`config.mk`:
```
export PLATFORM = ihp-sg13g2
export DESIGN_NAME = screen_out_stage
export DESIGN_NICKNAME = d
export VERILOG_FILES = /design/src/rtl/screen_pkg.sv /design/src/rtl/sync_delay_line.sv /design/src/rtl/screen_out_stage.sv
export SDC_FILE = /design/constraint.sdc
export NUM_CORES = 1
export LEC_CHECK = 0
export BUFFER_PORTS_ARGS = -buffer_cell sg13g2_buf_2
export CAP_MARGIN = 40
export CORE_MARGIN = 20
export CORE_UTILIZATION = 65
export CTS_CLUSTER_DIAMETER = 60
export DETAILED_ROUTE_END_ITERATION = 10
export GPL_ROUTABILITY_DRIVEN = 0
export PLACE_DENSITY = 0.9
export SETUP_SLACK_MARGIN = 0.2
export SLEW_MARGIN = 20
export SYNTH_ARGS = -nofsm -noshare
export SYNTH_HDL_FRONTEND = slang
export SYNTH_SLANG_ARGS = --single-unit
export TNS_END_PERCENT = 1
```
`constraint.sdc`:
```
create_clock -name clk_25 -period 4.4 [get_ports clk_25]
set_clock_uncertainty 0.1 [all_clocks]
set_input_delay 0.22 -clock clk_25 [delete_from_list [all_inputs] [get_ports clk_25]]
set_output_delay 0.22 -clock clk_25 [all_outputs]
set_load 0.01 [all_outputs]
```
`src/rtl/screen_pkg.sv`:
```
// rtl/screen_pkg.sv - shared types and constants for the screen output stage
package screen_pkg;

   typedef enum logic [1:0] {
      IDLE     = 2'd0,
      FADE_IN  = 2'd1,
      FADE_OUT = 2'd2
   } fade_state_t;

   localparam int PIPE_LAT   = 2;
   localparam int CB_DEFAULT = 4;

   typedef struct packed {
      logic [CB_DEFAULT-1:0] r;
      logic [CB_DEFAULT-1:0] g;
      logic [CB_DEFAULT-1:0] b;
   } rgb_t;

endpackage

```
`src/rtl/sync_delay_line.sv`:
```
// rtl/sync_delay_line.sv - 1-bit shift register delay, DEPTH=0 is a wire
module sync_delay_line #(
   parameter int   DEPTH     = 1,
   parameter logic RESET_VAL = 1'b0
) (
   input  logic clk_25,
   input  logic resetN,
   input  logic d,
   output logic q
);

   generate
      if (DEPTH == 0) begin : g_pass
         logic unused_clk_rst;
         assign unused_clk_rst = &{1'b0, clk_25, resetN};
         assign q = d;
      end else begin : g_shift
         logic [DEPTH-1:0] sr;
         always_ff @(posedge clk_25 or negedge resetN) begin
            if (!resetN) begin
               sr <= {DEPTH{RESET_VAL}};
            end else begin
               sr[0] <= d;
               for (int i = 1; i < DEPTH; i++) sr[i] <= sr[i-1];
            end
         end
         assign q = sr[DEPTH-1];
      end
   endgenerate

endmodule

```
`src/rtl/screen_out_stage.sv`:
```
// rtl/screen_out_stage.sv - layer compositing, brightness/fade scaling, sync alignment
module screen_out_stage
   import screen_pkg::*;
#(
   parameter int NUM_LAYERS  = 4,
   parameter int CB          = 4,
   parameter int RGB_LAT     = 0,
   parameter int FADE_FRAMES = 2
) (
   input  logic                       clk_25,
   input  logic                       resetN,
   input  logic                       pxl_en,
   input  logic                       hsync_in,
   input  logic                       vsync_in,
   input  logic [NUM_LAYERS-1:0]      layer_draw,
   input  logic [NUM_LAYERS*3*CB-1:0] layer_rgb,
   input  logic [3*CB-1:0]            bg_rgb,
   input  logic [CB-1:0]              red_level,
   input  logic [CB-1:0]              green_level,
   input  logic [CB-1:0]              blue_level,
   input  logic                       fade_req,
   input  logic                       fade_dir,
   output logic [CB-1:0]              red,
   output logic [CB-1:0]              green,
   output logic [CB-1:0]              blue,
   output logic                       hsync,
   output logic                       vsync,
   output logic                       de,
   output logic                       fade_busy,
   output logic [CB-1:0]              fade_level
);

   localparam int              CW       = 3 * CB;
   localparam logic [CB-1:0]   LVL_MAX  = '1;
   localparam logic [CB-1:0]   LVL_ONE  = 1;
   localparam logic [2*CB-1:0] ONE2     = 1;
   localparam logic [3:0]      DIV_LAST = 4'(FADE_FRAMES - 1);

   logic          en_a;
   logic [CW-1:0] sel_rgb;
   logic [CW-1:0] col1;

   sync_delay_line #(.DEPTH(RGB_LAT), .RESET_VAL(1'b0)) u_en_a (
      .clk_25(clk_25), .resetN(resetN), .d(pxl_en), .q(en_a));
   sync_delay_line #(.DEPTH(PIPE_LAT), .RESET_VAL(1'b0)) u_de (
      .clk_25(clk_25), .resetN(resetN), .d(en_a), .q(de));
   sync_delay_line #(.DEPTH(RGB_LAT + PIPE_LAT), .RESET_VAL(1'b1)) u_hs (
      .clk_25(clk_25), .resetN(resetN), .d(hsync_in), .q(hsync));
   sync_delay_line #(.DEPTH(RGB_LAT + PIPE_LAT), .RESET_VAL(1'b1)) u_vs (
      .clk_25(clk_25), .resetN(resetN), .d(vsync_in), .q(vsync));

   // Walk from the top so the lowest drawn index is the last to overwrite.
   always_comb begin
      sel_rgb = bg_rgb;
      for (int k = NUM_LAYERS - 1; k >= 0; k--) begin
         if (layer_draw[k]) sel_rgb = layer_rgb[k*CW +: CW];
      end
   end

   always_ff @(posedge clk_25 or negedge resetN) begin
      if (!resetN) col1 <= '0;
      else         col1 <= en_a ? sel_rgb : '0;
   end

   function automatic logic [CB-1:0] scale(input logic [CB-1:0] c,
                                           input logic [CB-1:0] lvl,
                                           input logic [CB-1:0] fl);
      logic [CB-1:0]   eff;
      logic [2*CB-1:0] prod;
      eff  = (lvl < fl) ? lvl : fl;
      prod = {{CB{1'b0}}, c} * ({{CB{1'b0}}, eff} + ONE2);
      return prod[2*CB-1:CB];
   endfunction

   always_ff @(posedge clk_25 or negedge resetN) begin
      if (!resetN) begin
         red   <= '0;
         green <= '0;
         blue  <= '0;
      end else begin
         red   <= scale(col1[3*CB-1:2*CB], red_level,   fade_level);
         green <= scale(col1[2*CB-1:CB],   green_level, fade_level);
         blue  <= scale(col1[CB-1:0],      blue_level,  fade_level);
      end
   end

   fade_state_t   state_q, state_n;
   logic [CB-1:0] level_q, level_n;
   logic [3:0]    div_q, div_n;
   logic          vs_q;
   logic          frame_tick;
   logic          step;

   assign frame_tick = vs_q & ~vsync_in;

   always_ff @(posedge clk_25 or negedge resetN) begin
      if (!resetN) begin
         state_q <= IDLE;
         level_q <= LVL_MAX;
         div_q   <= '0;
         vs_q    <= 1'b1;
      end else begin
         state_q <= state_n;
         level_q <= level_n;
         div_q   <= div_n;
         vs_q    <= vsync_in;
      end
   end

   // A request always wins over a frame step and restarts the divider.
   always_comb begin
      state_n = state_q;
      level_n = level_q;
      div_n   = div_q;
      step    = 1'b0;
      if (fade_req) begin
         state_n = fade_dir ? FADE_IN : FADE_OUT;
         div_n   = '0;
      end else if (frame_tick) begin
         if (div_q == DIV_LAST) begin
            div_n = '0;
            step  = 1'b1;
         end else begin
            div_n = div_q + 4'd1;
         end
         if (step) begin
            case (state_q)
               FADE_IN: begin
                  if (level_q >= LVL_MAX - LVL_ONE) state_n = IDLE;
                  if (level_q != LVL_MAX) level_n = level_q + LVL_ONE;
               end
               FADE_OUT: begin
                  if (level_q <= LVL_ONE) state_n = IDLE;
                  if (level_q != '0) level_n = level_q - LVL_ONE;
               end
               default: state_n = IDLE;
            endcase
         end
      end
   end

   assign fade_busy  = (state_q != IDLE);
   assign fade_level = level_q;

endmodule

```
==> results.md <==
- The number of tap cells added at floorplan is 0.
- Summed over all layers, the routed wires come to 22.49 mm.
- The first global-routing pass estimated 35.29 mm of wire.
- Detailed placement ended at an HPWL of 18.32 mm.
- The diode insertion count for antenna repair is 0.
- The standard-cell row count is 31.
- The max-fanout violation count is 0.
- The cell area after synthesis is 0.009816 mm^2.
- The floorplan step defined a die boundary enclosing 0.02653 mm^2.
- The worst hold path was traced through 3 stages.
- Summed over all layers, the global routing overflow is 0.
- Clock-pin slew was measured on the worst setup and hold paths at 0.04 ns.
- The leakage dissipation is 302.9 nW.
- Setup repair after global routing left no endpoint under its margin.
- The area growth from synthesis to layout is 5.342%.
- The number of clock sinks seen by CTS is 40.
- The later pin in the worst-skew pair is clocked with a latency of 0.23 ns.
- The worst relative slew slack is 0.8474.
- Dividing the detail-routed wire length by the instance count gives 24.56 um.
- The H-tree generated during clock tree synthesis spans 3 levels.
- The residual DRC count is 0.
- The via count of the first global-routing pass is 5755.
- The largest single stage delay on the critical path is 0.35 ns.
- The fraction of layout cells with a size suffix above 1 is 0.1594.
- The synthesized design spends more area on one cell type than any other, namely dfrbpq_1.
- The first routing iteration left 665 violations.
- Setup violations remaining at the end of the flow were counted as 0.
- The slew at the pin closest to its max-slew limit is 0.3826 ns.
- The category of the worst setup path launch point is a register.
- In this run, distinct cell masters in the synthesized netlist total 43.
- The element type at the critical path end is a register.
- The maximum clock rate is 365.5 MHz.
- Dividing the detail-routed via count by the number of cells gives 7.038.
- TritonCTS built the clock tree.
- The net count of the finished layout is 1001.
- Of the available clock period, the critical path in the final layout requires 0.6218.
- The max-slew violation total from the final report came to 0.
- The number of search-and-repair iterations in the first detailed-routing pass is 5.
- The cell at the root of the clock tree is buf_4.
- At the worst endpoint, the required time is 4.40 ns.
- In this run the remaining antenna-violating nets after routing total 0.
- The pin count of the biggest net entering global routing is 9.
- The total CTS buffers is 9.
- In this run the most critical hold path is launched from fade_dir.
- The setup slack on the worst flop-to-flop path is 1.66 ns.
- Yosys attributes the largest share of cell area to dfrbpq_1 (20%), o21ai_1 (7.9%), a21oi_1 (7.7%), nand2_1 (6.4%), nor2_1 (5.5%).
- Dividing total power by cell area gives a power density of 127.8 mW/mm^2.
- The proportion of synthesized chip area in sequential cells is 0.1997.
- The count of cells along the worst register-to-register path is 15.
- Once layout is done, the placed cells without fillers occupy 0.01034 mm^2.
- The initial antenna violation count is 0.
- For this run, the leading register cell type out of synthesis is dfrbpq_1.
- Synthesis produced a netlist with a net count of 911.
- The synthesis-stage register bit count is 40.
- The smallest clock period supported by the final layout is computed as 2.736 ns.
- Once the clock tree was built, the setup fixing pass inserted 0 buffers.
- After filler insertion, the fill cell instance count of the layout stands at 715.
- VDD sags by at most 0.002421 V.
- The floorplan step defined a core boundary enclosing 0.01434 mm^2.
- The type of the worst min-delay path is input port to register.
- For this run, the total global-route usage over all layers was measured as 0.1106.
- The maximum number of buffers from clock root to sink is 2.
- The run finished with clean final reports.
- The initial utilization of the core area, before any placement, comes to 0.6844.
- The capture endpoint of the worst hold path is state_q[0].
- The final count of hold timing violations is 0.
- The I/O pin total is 103.
- Dividing the synthesized area by the synthesized cell count gives 11.85 um^2.
- Of the post-synthesis cell area, the dominant cell type holds 0.1997.
- For this run, the number of Yosys warnings is 1.
- Final hold analysis gives a worst-case slack of 0.05340 ns.
- The die height is 162.9 um.
- On the critical path, the stage with the largest delay is an instance of a221oi_1.
- The cell count after synthesis came out at 828.
- The critical path goes through buf_1 -> inv_2 -> buf_1 -> a22oi_1 -> buf_1 -> inv_2 -> buf_1 -> nand4_1 -> o21ai_1 -> a221oi_1 -> nand3b_1 -> a221oi_1 -> a221oi_1 -> a221oi_1 -> xnor2_1.
- The accumulated negative setup slack is 0 ns.
- The max-capacitance violation count is 0.
- The library cell used most frequently in the layout, excluding fill and tap cells, is buf_2.
- Input and output buffers added on the ports amount to 102.
- Across all layers, the routed design uses 6447 vias.
- The floorplan die width is 162.9 um.
- The total cell area at the placement stage is 0.01016 mm^2.
- The data arrival at the endpoint of the critical path is 2.74 ns.
- The start of the worst register-to-register path is fade_level[2].
- The endpoint of the most critical register-to-register path is blue[2].
- By startpoint and endpoint, the worst setup path is classified as register to register.
- In this run the worst path has a maximum fanout of 8.
- The library cells used most frequently in the layout, excluding fill and tap cells, are buf_2 (102), nand2_1 (86), o21ai_1 (85), a21oi_1 (83), nor2_1 (75).
[flip-flops by register name, summed over array words and instances (netlist names)]
name / cells
u_de.g_shift.sr: 2
u_vs.g_shift.sr: 2
state_q: 2
col1: 12
blue: 4
div_q: 4
fade_level: 4
green: 4
u_hs.g_shift.sr: 2
red: 4
[where the power goes]
| group | internal [mW] | switching, mW |
|---|---|---|
| Sequential | 0.533 | 0.0184 |
| Clock | 0.0750 | 0.0838 |
| Combinational | 0.224 | 0.387 |
| Total | 0.832 | 0.490 |
[cell usage after synthesis (27+ instances only)]
master,n
and2_1,32
o21ai_1,85
a21oi_1,83
nor2_1,75
a221oi_1,32
nor3_1,29
dfrbpq_1,40
nand2_1,86
a21o_1,27
nand3_1,37
buf_1,39
a22oi_1,30
[routing by layer]
layer | up-vias | global-route usage | routed length, um
Metal1 | 3129 | - | -
Metal3 | 442 | 0.1537 | 8992
Metal2 | 2869 | 0.3027 | 11300
Metal4 | 7 | 0.004665 | 2165
Metal5 | - | 0 | 39
[worst max-delay path, delay by kind of cell (launching register included)]
kind / cells / cell delay, ns
compound gates: 6 / 1.05
simple gates: 2 / 0.20
xor+xnor: 1 / 0.13
buf+inv: 6 / 0.85
flops: 1 / 0.26
[stage by stage]
stage                     worst slack, ns  std cells  total power [mW]  utilization
final                               1.664        916             1.322       0.7209
after global routing                1.457        916             1.392       0.7209
after CTS                           1.728        915             1.310       0.7198
after detailed placement            1.743        904             1.150       0.7084
after global placement              1.902        904             1.121       0.7084
after floorplan                     2.292        828             1.059            -
[final cells by class]
class                      count  area (um^2)  share of cell area
clock buffer                   9        130.6             0.01263
multi-input combinational    672         6661              0.6441
sequential                    40         1960              0.1895
timing repair buffer         169         1439              0.1391
inverter                      26        150.6             0.01456
[worst max-delay path by stage]
stage	startpoint	to	slack [ns]	cells past startpoint
6_report	fade_level[2]	blue[2]	1.66	15
4_1_cts	fade_level[2]	blue[2]	1.73	15
5_1_grt	fade_level[2]	blue[2]	1.46	15
3_5_place_dp	fade_level[2]	blue[2]	1.74	15
2_1_floorplan	red_level[1]	red[1]	2.29	13
3_3_place_gp	fade_level[2]	blue[2]	1.90	15
[what timing repair did]
item,4_1_cts,5_1_grt
hold buffers,2,1
endpoints found under the hold margin,2,1
gates resized for setup,0,0
[logic make-up after synthesis]
group	count (synthesis)	share of synthesized area
and+or+nand+nor	373	0.3431
AOI/OAI and AO/OA	265	0.2825
buffers and inverters	116	0.1218
DFF	40	0.1997
xor gates and xnor gates	28	0.04141
muxes	6	0.01146
(Power assumes the default switching activity.)
